==> src/rtl/vc_vr_pkg.sv <==
// Shared types for the multi-channel valid/credit to valid/ready converter.
package vc_vr_pkg;

  localparam int unsigned NUM_CH_DEF   = 4;
  localparam int unsigned ID_WIDTH_DEF = $clog2(NUM_CH_DEF);

  typedef logic [ID_WIDTH_DEF-1:0] ch_id_t;

  typedef enum logic {
    ARB_IDLE   = 1'b0,
    ARB_LOCKED = 1'b1
  } arb_state_e;

endpackage

==> src/rtl/fifo.sv <==
// Small synchronous FIFO with registered head; a push on a full FIFO is accepted
// only when a pop frees the slot in the same cycle.
module fifo #(
  parameter int unsigned DATA_WIDTH = 8,
  parameter int unsigned LENGTH     = 2
) (
  input  logic                  clk,
  input  logic                  rst,
  input  logic                  i_push,
  input  logic [DATA_WIDTH-1:0] i_data,
  input  logic                  i_pop,
  output logic [DATA_WIDTH-1:0] o_data,
  output logic                  o_empty,
  output logic                  o_full
);

  localparam int unsigned PTR_W = (LENGTH > 1) ? $clog2(LENGTH) : 1;
  localparam int unsigned CNT_W = $clog2(LENGTH + 1);

  logic [DATA_WIDTH-1:0] r_mem [LENGTH];
  logic [PTR_W-1:0]      r_rd;
  logic [PTR_W-1:0]      r_wr;
  logic [CNT_W-1:0]      r_cnt;
  logic                  w_pop;
  logic                  w_push;

  assign o_empty = (r_cnt == '0);
  assign o_full  = (r_cnt == CNT_W'(LENGTH));
  assign o_data  = r_mem[r_rd];
  assign w_pop   = i_pop && !o_empty;
  assign w_push  = i_push && (!o_full || w_pop);

  always_ff @(posedge clk) begin
    if (rst) begin
      r_rd  <= '0;
      r_wr  <= '0;
      r_cnt <= '0;
    end else begin
      if (w_pop)
        r_rd <= (r_rd == PTR_W'(LENGTH - 1)) ? '0 : r_rd + PTR_W'(1);
      if (w_push)
        r_wr <= (r_wr == PTR_W'(LENGTH - 1)) ? '0 : r_wr + PTR_W'(1);
      r_cnt <= r_cnt + CNT_W'(w_push) - CNT_W'(w_pop);
    end
  end

  // Storage needs no reset; occupancy alone defines validity.
  always_ff @(posedge clk) begin
    if (w_push)
      r_mem[r_wr] <= i_data;
  end

endmodule

==> src/rtl/vc_vr_converter_mc.sv <==
// Merges NUM_CH credit-flow input channels onto one valid/ready port through
// per-channel buffers and a round-robin arbiter that locks on backpressure.
module vc_vr_converter_mc
  import vc_vr_pkg::*;
#(
  parameter int unsigned DATA_WIDTH = 8,
  parameter int unsigned CREDIT_NUM = 2,
  parameter int unsigned NUM_CH     = 4
) (
  input  logic                         clk,
  input  logic                         rst,
  input  logic [NUM_CH*DATA_WIDTH-1:0] s_data_i,
  input  logic [NUM_CH-1:0]            s_valid_i,
  output logic [NUM_CH-1:0]            s_credit_o,
  output logic [DATA_WIDTH-1:0]        m_data_o,
  output logic [$clog2(NUM_CH)-1:0]    m_id_o,
  output logic                         m_valid_o,
  input  logic                         m_ready_i,
  output logic [NUM_CH-1:0]            ovf_o
);

  localparam int unsigned ID_WIDTH = $clog2(NUM_CH);
  localparam int unsigned CW       = $clog2(CREDIT_NUM + 1);

  logic [DATA_WIDTH-1:0] w_head [NUM_CH];
  logic [NUM_CH-1:0]     w_empty;
  logic [NUM_CH-1:0]     w_full;
  logic [NUM_CH-1:0]     w_nonempty;
  logic [NUM_CH-1:0]     w_pop;

  logic [CW-1:0]         r_owed [NUM_CH];
  logic [CW:0]           w_owed_nxt [NUM_CH];
  logic [NUM_CH-1:0]     r_credit;
  logic [NUM_CH-1:0]     r_ovf;

  arb_state_e            r_state;
  arb_state_e            w_state_nxt;
  logic [ID_WIDTH-1:0]   r_rr_ptr;
  logic [ID_WIDTH-1:0]   w_rr_nxt;
  logic [ID_WIDTH-1:0]   r_lock_id;
  logic [ID_WIDTH-1:0]   w_lock_nxt;
  logic [ID_WIDTH-1:0]   w_rr_grant;
  logic [ID_WIDTH-1:0]   w_grant;
  logic                  w_found;
  logic                  w_hs;
  int unsigned           w_idx;

  for (genvar c = 0; c < NUM_CH; c++) begin : g_ch
    fifo #(
      .DATA_WIDTH(DATA_WIDTH),
      .LENGTH    (CREDIT_NUM)
    ) u_fifo (
      .clk    (clk),
      .rst    (rst),
      .i_push (s_valid_i[c]),
      .i_data (s_data_i[c*DATA_WIDTH +: DATA_WIDTH]),
      .i_pop  (w_pop[c]),
      .o_data (w_head[c]),
      .o_empty(w_empty[c]),
      .o_full (w_full[c])
    );
  end

  assign w_nonempty = ~w_empty;
  assign m_valid_o  = |w_nonempty;
  assign w_grant    = (r_state == ARB_LOCKED) ? r_lock_id : w_rr_grant;
  assign m_id_o     = w_grant;
  assign m_data_o   = w_head[w_grant];
  assign w_hs       = m_valid_o && m_ready_i;
  assign s_credit_o = r_credit;
  assign ovf_o      = r_ovf;

  always_comb begin
    w_pop = '0;
    if (w_hs)
      w_pop[w_grant] = 1'b1;
  end

  // First non-empty channel at or after rr_ptr, wrapping explicitly for any NUM_CH.
  always_comb begin
    w_rr_grant = '0;
    w_found    = 1'b0;
    w_idx      = 0;
    for (int i = 0; i < NUM_CH; i++) begin
      w_idx = int'(r_rr_ptr) + i;
      if (w_idx >= NUM_CH)
        w_idx = w_idx - NUM_CH;
      if (!w_found && w_nonempty[ID_WIDTH'(w_idx)]) begin
        w_found    = 1'b1;
        w_rr_grant = ID_WIDTH'(w_idx);
      end
    end
  end

  always_comb begin
    w_state_nxt = r_state;
    w_lock_nxt  = r_lock_id;
    w_rr_nxt    = r_rr_ptr;
    case (r_state)
      ARB_IDLE: begin
        if (m_valid_o && !m_ready_i) begin
          w_state_nxt = ARB_LOCKED;
          w_lock_nxt  = w_grant;
        end
      end
      ARB_LOCKED: begin
        if (w_hs)
          w_state_nxt = ARB_IDLE;
      end
      default: w_state_nxt = ARB_IDLE;
    endcase
    if (w_hs)
      w_rr_nxt = (w_grant == ID_WIDTH'(NUM_CH - 1)) ? '0 : w_grant + ID_WIDTH'(1);
  end

  always_ff @(posedge clk) begin
    if (rst) begin
      r_state   <= ARB_IDLE;
      r_rr_ptr  <= '0;
      r_lock_id <= '0;
    end else begin
      r_state   <= w_state_nxt;
      r_rr_ptr  <= w_rr_nxt;
      r_lock_id <= w_lock_nxt;
    end
  end

  // An issued credit and a pop in the same cycle cancel out.
  always_comb begin
    for (int c = 0; c < NUM_CH; c++)
      w_owed_nxt[c] = {1'b0, r_owed[c]} - (CW+1)'(r_owed[c] != '0) + (CW+1)'(w_pop[c]);
  end

  always_ff @(posedge clk) begin
    if (rst) begin
      r_credit <= '0;
      r_ovf    <= '0;
      for (int c = 0; c < NUM_CH; c++)
        r_owed[c] <= CW'(CREDIT_NUM);
    end else begin
      for (int c = 0; c < NUM_CH; c++) begin
        r_credit[c] <= (r_owed[c] != '0);
        r_owed[c]   <= CW'(w_owed_nxt[c]);
        if (s_valid_i[c] && w_full[c] && !w_pop[c])
          r_ovf[c] <= 1'b1;
      end
    end
  end

  always_ff @(posedge clk) begin
    if (!rst) begin
      for (int c = 0; c < NUM_CH; c++)
        assert (w_owed_nxt[c] <= (CW+1)'(CREDIT_NUM))
          else $error("owed credit counter exceeds CREDIT_NUM on channel %0d", c);
    end
  end

endmodule

==> config.mk <==
export PLATFORM = ihp-sg13g2
export DESIGN_NAME = vc_vr_converter_mc
export DESIGN_NICKNAME = d
export VERILOG_FILES = /design/src/rtl/vc_vr_pkg.sv /design/src/rtl/fifo.sv /design/src/rtl/vc_vr_converter_mc.sv
export SDC_FILE = /design/constraint.sdc
export NUM_CORES = 1
export LEC_CHECK = 0
export ABC_AREA = 1
export BUFFER_PORTS_ARGS = -buffer_cell sg13g2_buf_2
export CORE_UTILIZATION = 60
export DETAILED_ROUTE_END_ITERATION = 12
export HOLD_SLACK_MARGIN = 0.08
export MAX_ROUTING_LAYER = Metal4
export PLACE_DENSITY_LB_ADDON = 0.15
export SLEW_MARGIN = 20
export SYNTH_ARGS = -nofsm -noshare
export SYNTH_HDL_FRONTEND = slang
export SYNTH_SLANG_ARGS = --single-unit
==> constraint.sdc <==
create_clock -name clk -period 3.3 [get_ports clk]
set_input_delay 0.66 -clock clk [delete_from_list [all_inputs] [get_ports clk]]
set_output_delay 0.66 -clock clk [all_outputs]
set_load 0.005 [all_outputs]
==> results.sh, run 1 <==
export IMPL_insertion_delay_ps=330
export IMPL_synth_top_area_cell="dfrbpq_1"
export IMPL_insertedDiodeCount=0
export IMPL_cts_buffer_depth=2
export IMPL_worstSetupPathType="flop to primary output"
export IMPL_grtUsagemetal2_pct=21.8
export IMPL_final_layout_size_suffix_gt1_share_pct=13.1
export IMPL_nNetsFinal=864
export IMPL_die_h_um=161
export IMPL_max_freq_ghz=0.362
export IMPL_r2r_end="g_ch[3].u_fifo.r_mem[1][1]"
export IMPL_endpoint_kind="primary output"
export IMPL_routedWlPerCell_um=19.1
export IMPL_place_port_buffers=57
export IMPL_ys_ff_latch=105
export IMPL_busiest_layer="Metal2"
export IMPL_yosys_area_share_simple_pct=24.1
export IMPL_yosys_top_cells_area="dfrbpq_1 54%, nand2_1 12%, o21ai_1 8.7%, inv_1 4.9%, a21oi_1 3.8%"
export IMPL_io_pins=58
export IMPL_critical_path_required_ps=2640
export IMPL_drv_fanout=1
export IMPL_grt_pass1_vias=4443
export IMPL_ir_drop_mv=12.5
export IMPL_first_pass_iters=4
export IMPL_startpoint_type="flop"
export IMPL_cts_buffers=17
export IMPL_tap_cells=0
export IMPL_htree_levels=4
export IMPL_power_density_nw_per_um2=409
export IMPL_synth_most_common_cell="nand2_1"
export IMPL_max_slew_margin_pct=88.2
export IMPL_cellLeakagePower_nw=335
export IMPL_startpoint="r_rr_ptr[0]"
export IMPL_drtIter0Drc=243
export IMPL_rsz0062_at_grt="false"
export IMPL_antenna_found_initial=0
export IMPL_tritoncts="done"
export IMPL_worst_slew_pin_slew_ps=296
export IMPL_grt_usage_pct=11.8
export IMPL_hpwl_um=12800
export IMPL_synth_ff_type="dfrbpq_1"
export IMPL_outcome="finished with violations"
export IMPL_synth_cell_type_count=27
export IMPL_grt_start_max_net_pins=17
export IMPL_worstPathArrival_ps=2100
export IMPL_synth_compound_area_share_pct=13.5
export IMPL_hp_class="flop to flop"
export IMPL_rrSetupSlack_ps=1000
export IMPL_synth_xor_area_share_pct=0.303
export IMPL_fin_crit_sh_pct=83.7
export IMPL_slew_violations=0
export IMPL_antenna_left=0
export IMPL_postCtsSetupRepairBufs=0
export IMPL_synth_comb_area_leader="simple AND/OR/NAND/NOR gates"
export IMPL_cts_root_buf="buf_4"
export IMPL_reg2reg_depth=14
export IMPL_path_clk_slew_ps=40
export IMPL_chipWidth_um=161
export IMPL_gp_routability_congestion=0.667
export IMPL_maxCapViolCount=0
export IMPL_synth_area_um2=9570
export IMPL_std_cell_rows=33
export IMPL_syn2layout_area_growth_pct=16.8
export IMPL_synth_commonest_cells="156 x nand2_1, 105 x dfrbpq_1, 92 x o21ai_1, 87 x inv_1, 40 x a21oi_1"
export IMPL_routed_via_count=4440
export IMPL_avgSynthCellArea_um2=14.9
export IMPL_grt_overflow=0
export IMPL_path_max_fanout=8
export IMPL_synth_cells=641
export IMPL_synth_top_area_share_pct=53.7
export IMPL_grt_pass1_wl_um=26100
export IMPL_yosys_warnings=1
export IMPL_synthMuxAreaShare_pct=0
export IMPL_finalSetupViolCount=0
export IMPL_setup_tns_ps=0
export IMPL_r2r_start="r_rr_ptr[0]"
export IMPL_die_area_um2=26000
export IMPL_cts_repair_resized=0
export IMPL_ys_seq_area_share_pct=53.7
export IMPL_wirelength_um=15900
export IMPL_hold_slack_ps=286
export IMPL_hold_viol_final=0
export IMPL_viasPerCell=5.35
export IMPL_fin_crit_ps=2760
export IMPL_failed_checks="fanout limit"
export IMPL_core_um2=15700
export IMPL_clock_skew_ps=3.94
export IMPL_cts_sinks=105
export IMPL_metal4_usage_pct=0
export IMPL_use_metal3_pct=13.2
export IMPL_holdBufCountCts=0
export IMPL_start_util_pct=61.0
export IMPL_critPathCapture="m_data_o[1]"
export IMPL_drc_errors=0
worst max-delay path, stage by stage (launching register included):
cell and delay [ps]:
dfrbpq_1 300, xnor2_1 230, nand2_2 100, nand2_2 70, nor2_2 40, nor2b_2 40
nand2_1 50, nand2_1 40, nand2_1 80, buf_1 160, nor2_2 160, inv_1 150
nor2_1 140, or4_1 130, buf_2 80
final cells by class:
class / count / area [µm²]
fill: 764 / 4510
multi-input combinational: 422 / 3630
sequential: 105 / 5140
tie: 105 / 762
clock inverter: 7 / 38.1
clock buffer: 17 / 392
inverter: 88 / 484
timing repair buffer: 86 / 728
stage by stage:
step | total power [W] | util [%] | worst slack (ps) | area [µm²] | instances
3_5_place_dp | 0.00391 | 68.5 | 911 | 10800 | 806
6_report | 0.00458 | 71.3 | 539 | 11200 | 830
3_3_place_gp | 0.00385 | 68.5 | 1020 | 10800 | 806
4_1_cts | 0.00460 | 71.3 | 498 | 11200 | 830
5_1_grt | 0.00486 | 71.3 | 335 | 11200 | 830
2_1_floorplan | 0.00341 | - | 1430 | 10300 | 745
cell usage in the layout (no fill, tap or decap), types with 2 or more instances in the layout:
master,instances
a21o_1,2
a21oi_1,40
a21oi_2,4
buf_1,29
buf_2,57
buf_8,16
dfrbpq_1,105
inv_1,94
nand2_1,156
nand2_2,19
nand2b_1,9
nand3_1,21
nand4_1,7
nor2_1,35
nor2_2,9
nor2b_1,11
nor2b_2,2
nor3_1,5
o21ai_1,92
or4_1,6
tiehi,105
sequential cells by signal (all words and copies together), names as in the netlist, named ones only:
name and flops:
s_credit_o 4, r_state 1, g_ch.u_fifo.r_cnt 8, g_ch.u_fifo.r_wr 4, r_owed 8, g_ch.u_fifo.r_rd 4, r_rr_ptr 2, r_lock_id 2
ovf_o 4, g_ch.u_fifo.r_mem 64
power by group:
| group | switching [W] | internal [W] | total, W |
|---|---|---|---|
| Clock | 0.000300 | 0.000372 | 0.000672 |
| Sequential | 0.000140 | 0.00225 | 0.00239 |
| Combinational | 0.000943 | 0.000571 | 0.00151 |
layer usage:
layer	vias up	share of wire (%)	wire (µm)
Metal1	2396	-	-
Metal4	0	4.1	645
Metal3	112	43	6790
Metal2	1932	53	8430
Metal5	-	0	0
kinds of logic (layout without fill, tap and decap cells):
kind of cell,count (synthesis),in the layout
AND/OR/NAND/NOR,281,281
XOR/XNOR,2,2
flip-flops,105,105
AO/OA/AOI/OAI,139,139
other,1,105
buffers and inverters,113,198
worst min-delay path by stage:
stage                                       endpoint                  startpoint  depth (start not counted)
after floorplan                                 flop         g_ch[2].u_fifo.r_rd                          1
after global placement           g_ch[0].u_fifo.r_rd         g_ch[0].u_fifo.r_rd                          1
after detailed placement  g_ch[1].u_fifo.r_mem[0][1]  g_ch[1].u_fifo.r_mem[0][1]                          2
after CTS                                       flop         g_ch[1].u_fifo.r_rd                          1
after global routing                            flop         g_ch[1].u_fifo.r_rd                          1
final                                           flop         g_ch[1].u_fifo.r_rd                          1
Note: power is estimated with default switching activity, not from simulation.
==> inputs of run 2 (changes only) <==
CORE_UTILIZATION = 59   (was 60)
clock period = 2.61 ns   (was 3.3 ns; I/O delays follow)
==> results.sh, run 2 (synthesis results as in run 1) <==
export IMPL_cts_root_buf="buf_4"
export IMPL_layout_common_cells="153 x nand2_1, 105 x tiehi, 104 x dfrbpq_1"
export IMPL_insertion_delay_ps=340
export IMPL_htree_levels=4
export IMPL_clock_skew_ps=4.59
export IMPL_failed_checks="fanout limit"
export IMPL_antenna_left=0
export IMPL_grt_overflow=0
export IMPL_slew_violations=0
export IMPL_viasPerCell=5.30
export IMPL_hp_class="flop to flop"
export IMPL_grt_usage_pct=12.0
export IMPL_drtIter0Drc=186
export IMPL_chipWidth_um=162
export IMPL_min_to="g_ch[0].u_fifo.r_rd"
export IMPL_path_clk_slew_ps=40
export IMPL_ir_drop_mv=11.5
export IMPL_first_pass_iters=4
export IMPL_stdcell_area_um2=11200
export IMPL_power_density_nw_per_um2=519
export IMPL_drv_fanout=1
export IMPL_fin_crit_sh_pct=93.3
export IMPL_max_freq_ghz=0.411
export IMPL_cellLeakagePower_nw=344
export IMPL_final_layout_size_suffix_gt1_share_pct=14.0
export IMPL_tritoncts="done"
export IMPL_r2r_end="g_ch[1].u_fifo.r_mem[1][2]"
export IMPL_grt_pass1_vias=4553
export IMPL_endpoint_kind="primary output"
export IMPL_wirelength_um=16400
export IMPL_multi_input_area_um2=3640
export IMPL_worstSetupPathType="flop to primary output"
export IMPL_hold_viol_final=0
export IMPL_core_um2=15800
export IMPL_routedWlPerCell_um=19.6
export IMPL_largest_reg_flops=64
export IMPL_die_area_um2=26400
export IMPL_grt_pass1_wl_um=26900
export IMPL_top_regs="g_ch.u_fifo.r_mem x64, g_ch.u_fifo.r_cnt x8, r_owed x8"
export IMPL_io_pins=58
export IMPL_dp_slack_ps=358
export IMPL_maxCapViolCount=0
export IMPL_cts_sinks=105
export IMPL_std_cell_rows=33
export IMPL_gp_routability_congestion=0.662
export IMPL_grt_start_max_net_pins=17
export IMPL_seq_area_um2=5150
export IMPL_outcome="finished with violations"
export IMPL_hold_slack_ps=288
export IMPL_cts_buffers=17
export IMPL_hold_depth=1
export IMPL_place_port_buffers=57
export IMPL_max_flop_register="g_ch.u_fifo.r_mem"
export IMPL_worstPathArrival_ps=1910
export IMPL_dpl_cell_area_um2=10800
export IMPL_reg2reg_depth=14
export IMPL_hp_start="g_ch[0].u_fifo.r_rd"
export IMPL_critical_path_required_ps=2090
export IMPL_die_h_um=162
export IMPL_syn2layout_area_growth_pct=17.5
export IMPL_finalSetupViolCount=0
export IMPL_nNetsFinal=870
export IMPL_routed_via_count=4431
export IMPL_cts_buffer_depth=2
export IMPL_hpwl_um=13100
export IMPL_fin_util_pct=71.2
export IMPL_startpoint_type="flop"
export IMPL_max_slew_margin_pct=87.8
export IMPL_holdBufCountCts=0
export IMPL_antenna_found_initial=0
export IMPL_drc_errors=0
export IMPL_power_w=0.00584
export IMPL_final_common_cell="nand2_1"
export IMPL_worst_slew_pin_slew_ps=306
export IMPL_path_max_fanout=6
export IMPL_fin_crit_ps=2440
export IMPL_fin_ws_ps=174
export IMPL_rrSetupSlack_ps=510
export IMPL_tap_cells=0
export IMPL_start_util_pct=60.5
export IMPL_r2r_start="g_ch[3].u_fifo.r_cnt[1]"
export IMPL_insertedDiodeCount=0
export IMPL_nFillCells=749
run 2: cell types whose count changed in the layout (fill, tap and decap cells not counted), moves of 2 or more:
cell	delta
inv_1	-2
nand2_1	-3
inv_2	+2
nand2_2	+3
buf_1	+4
run 2: timing repair:
item,in CTS,in global routing
setup buffers,1,6
hold endpoints to repair,0,0
endpoints found under the setup margin,1,8
resized for setup,1,6
pin swaps,1,4
run 2: power breakdown:
group | internal, W | switching [W] | total, W
Combinational | 0.000749 | 0.00121 | 0.00196
Clock | 0.000471 | 0.000375 | 0.000846
Sequential | 0.00285 | 0.000188 | 0.00304
Total | 0.00407 | 0.00177 | 0.00584
run 2: stage by stage:
step                      setup TNS, ps  std cells
after detailed placement              0        805
after global placement                0        805
final                                 0        836
after floorplan                       0        745
after CTS                             0        830
after global routing              -41.0        836
run 2: critical path: stages (launching register included):
cell      delay [ps]
dfrbpq_1         210
nor2_2           130
nand2_2           80
nand2_1          100
nand2_1           80
nand2_2           60
nand2_1           60
a21oi_1           80
nand2_1           80
nand2_2           70
buf_2            120
nor2_2            70
inv_2             80
nor2_1            40
or4_1            220
buf_2             90
run 2: worst max path at each step:
stage	start	to	slack (ps)	depth (start not counted)
floorplan	r_rr_ptr[0]	m_data_o[0]	880	16
global placement	r_rr_ptr[0]	m_data_o[3]	500	13
detailed placement	r_rr_ptr[0]	m_data_o[3]	360	13
CTS	r_rr_ptr[0]	m_data_o[7]	20	15
global route	g_ch[3].u_fifo.r_cnt[1]	m_data_o[3]	-20	15
finish	g_ch[3].u_fifo.r_cnt[1]	m_data_o[2]	170	15
run 2: per-layer routing:
layer	routed length, µm	vias to the layer above	part of all wire, %	global-route usage (%)
Metal1	-	2405	-	-
Metal2	9030	1909	55	22.1
Metal3	6790	117	42	13.6
Metal4	539	0	3.3	0
Metal5	0	-	0	-
run 2: layout make-up:
| class | count | area share (%) |
|---|---|---|
| repair buffers | 92 | 6.94 |
| flip-flops and latches | 105 | 45.7 |
| clock inverters | 7 | 0.339 |
| clock buffers | 17 | 3.48 |
| inverters | 88 | 4.34 |
| tie cells | 105 | 6.77 |
| multi-input cells | 422 | 32.4 |
==> inputs of run 3 (changes only) <==
ABC_AREA = not set   (was 1)
==> results.sh, run 3 <==
export IMPL_grt_start_max_net_pins=17
export IMPL_max_freq_ghz=0.414
export IMPL_final_layout_size_suffix_gt1_share_pct=14.1
export IMPL_rsz0062_at_grt="false"
export IMPL_maxCapViolCount=0
export IMPL_startpoint="g_ch[2].u_fifo.r_cnt[0]"
export IMPL_endpoint_kind="primary output"
export IMPL_routedWlPerCell_um=24.6
export IMPL_largest_reg_flops=64
export IMPL_r2r_end="g_ch[1].u_fifo.r_mem[0][5]"
export IMPL_insertion_delay_ps=340
export IMPL_grt_pass1_vias=3714
export IMPL_drtIter0Drc=157
export IMPL_path_max_fanout=8
export IMPL_io_pins=58
export IMPL_cts_root_buf="buf_4"
export IMPL_failed_checks="fanout limit"
export IMPL_routed_via_count=3449
export IMPL_hp_class="flop to flop"
export IMPL_synth_top_area_share_pct=54.0
export IMPL_fin_crit_sh_pct=92.6
export IMPL_viasPerCell=5.64
export IMPL_drv_fanout=1
export IMPL_setup_tns_ps=0
export IMPL_std_cell_rows=33
export IMPL_nNetsFinal=646
export IMPL_yosys_top_cells_area="dfrbpq_1 54%, mux2_1 19%, mux4_1 3.2%, nor2_1 2.8%, a21oi_1 2.0%"
export IMPL_grt_overflow=0
export IMPL_layout_common_cells="105 x dfrbpq_1, 105 x tiehi, 98 x mux2_1"
export IMPL_worstPathArrival_ps=1900
export IMPL_holdBufCountCts=0
export IMPL_ys_ff_latch=105
export IMPL_cts_buffers=17
export IMPL_synth_most_common_cell="dfrbpq_1"
export IMPL_hold_viol_final=0
export IMPL_hold_depth=2
export IMPL_synth_area_um2=9520
export IMPL_wirelength_um=15100
export IMPL_htree_levels=4
export IMPL_critPathCapture="m_data_o[3]"
export IMPL_worstSetupPathType="flop to primary output"
export IMPL_cellLeakagePower_nw=366
export IMPL_antenna_left=0
export IMPL_first_pass_iters=4
export IMPL_reg2reg_depth=9
export IMPL_antenna_found_initial=0
export IMPL_synth_commonest_cells="105 x dfrbpq_1, 98 x mux2_1, 37 x nor2_1, 21 x a21oi_1, 18 x inv_1"
export IMPL_ys_seq_area_share_pct=54.0
export IMPL_grt_pass1_wl_um=24000
export IMPL_max_flop_register="g_ch.u_fifo.r_mem"
export IMPL_slew_violations=0
export IMPL_synth_cells=448
export IMPL_critical_path_required_ps=2090
export IMPL_hpwl_um=11800
export IMPL_finalSetupViolCount=0
export IMPL_die_area_um2=26300
export IMPL_tap_cells=0
export IMPL_tritoncts="done"
export IMPL_avgSynthCellArea_um2=21.3
export IMPL_path_clk_slew_ps=40
export IMPL_die_h_um=162
export IMPL_synth_cell_type_count=33
export IMPL_outcome="finished with violations"
export IMPL_power_density_nw_per_um2=408
export IMPL_core_um2=15800
export IMPL_ir_drop_mv=5.03
export IMPL_gp_routability_congestion=0.574
export IMPL_grt_usage_pct=11.1
export IMPL_top_regs="g_ch.u_fifo.r_mem x64, g_ch.u_fifo.r_cnt x8, r_owed x8"
export IMPL_synth_ff_type="dfrbpq_1"
export IMPL_fin_crit_ps=2420
export IMPL_insertedDiodeCount=0
export IMPL_rrSetupSlack_ps=520
export IMPL_r2r_start="g_ch[2].u_fifo.r_cnt[0]"
export IMPL_synth_top_area_cell="dfrbpq_1"
export IMPL_place_port_buffers=57
export IMPL_startpoint_type="flop"
export IMPL_start_util_pct=60.2
export IMPL_chipWidth_um=162
export IMPL_yosys_warnings=1
export IMPL_clock_skew_ps=3.75
export IMPL_syn2layout_area_growth_pct=14.4
export IMPL_cts_sinks=105
export IMPL_max_slew_margin_pct=80.6
export IMPL_dp_cells=588
export IMPL_final_cells=612
export IMPL_cts_buffer_depth=2
export IMPL_worst_slew_pin_slew_ps=487
export IMPL_drc_errors=0
[run 3: cell families (layout without fill, tap and decap cells)]
logic type	Yosys count	after routing	synth area share (%)
xor gates and xnor gates	10	10	1.52
muxes	106	106	21.9
DFF	105	105	54.0
and+or+nand+nor	117	117	10.7
AOI/OAI and AO/OA	53	53	5.81
other	1	105	0.0762
buffers and inverters	56	116	5.95
[run 3: layer usage]
| metal | track usage, % | wire [µm] | up-vias |
|---|---|---|---|
| Metal4 | 0 | 279 | 0 |
| Metal2 | 21.9 | 8920 | 1524 |
| Metal5 | - | 0 | - |
| Metal1 | - | - | 1867 |
| Metal3 | 11.3 | 5860 | 58 |
[run 3: layout make-up]
type | count | area (µm²)
fill | 744 | 4910
clock buffer | 17 | 392
inverter | 19 | 116
clock inverter | 7 | 38.1
sequential | 105 | 5140
timing repair buffer | 73 | 637
multi-input combinational | 286 | 3800
tie | 105 | 762
[run 3: stage by stage]
| step | worst slack (ps) | utilization, % | power, W | hold WS [ps] | instance area, µm² |
|---|---|---|---|---|---|
| 5_1_grt | 14.9 | 68.9 | 0.00464 | 314 | 10900 |
| 3_3_place_gp | 528 | 66.2 | 0.00358 | 275 | 10500 |
| 4_1_cts | 112 | 68.9 | 0.00448 | 292 | 10900 |
| 6_report | 193 | 68.9 | 0.00445 | 286 | 10900 |
| 3_5_place_dp | 455 | 66.2 | 0.00361 | 281 | 10500 |
| 2_1_floorplan | 788 | - | 0.00339 | 269 | 10300 |
[run 3: critical path, cell delays in order, from the launching register on]
cell	delay, ps
dfrbpq_1	230
or2_1	180
o21ai_1	120
a21oi_1	80
a221oi_1	150
buf_2	190
buf_2	220
mux4_1	290
buf_2	90
[run 3: power by group]
| group | switching (W) | internal, W | total (W) |
|---|---|---|---|
| registers | 0.000131 | 0.00258 | 0.00271 |
| clock network | 0.000388 | 0.000471 | 0.000860 |
| logic | 0.000388 | 0.000489 | 0.000877 |
[run 3: worst min-delay path by stage]
stage	slack [ps]	to	from
after floorplan	270	ovf_o[0]	ovf_o[0]
after global placement	270	ovf_o[2]	ovf_o[2]
after detailed placement	280	ovf_o[2]	ovf_o[2]
after CTS	290	ovf_o[2]	ovf_o[2]
after global routing	310	ovf_o[2]	ovf_o[2]
final	290	ovf_o[2]	ovf_o[2]
[run 3: what timing repair did]
item,4_1_cts,5_1_grt
setup endpoints to repair,0,1
setup buffers,0,0
gates resized for setup,0,1
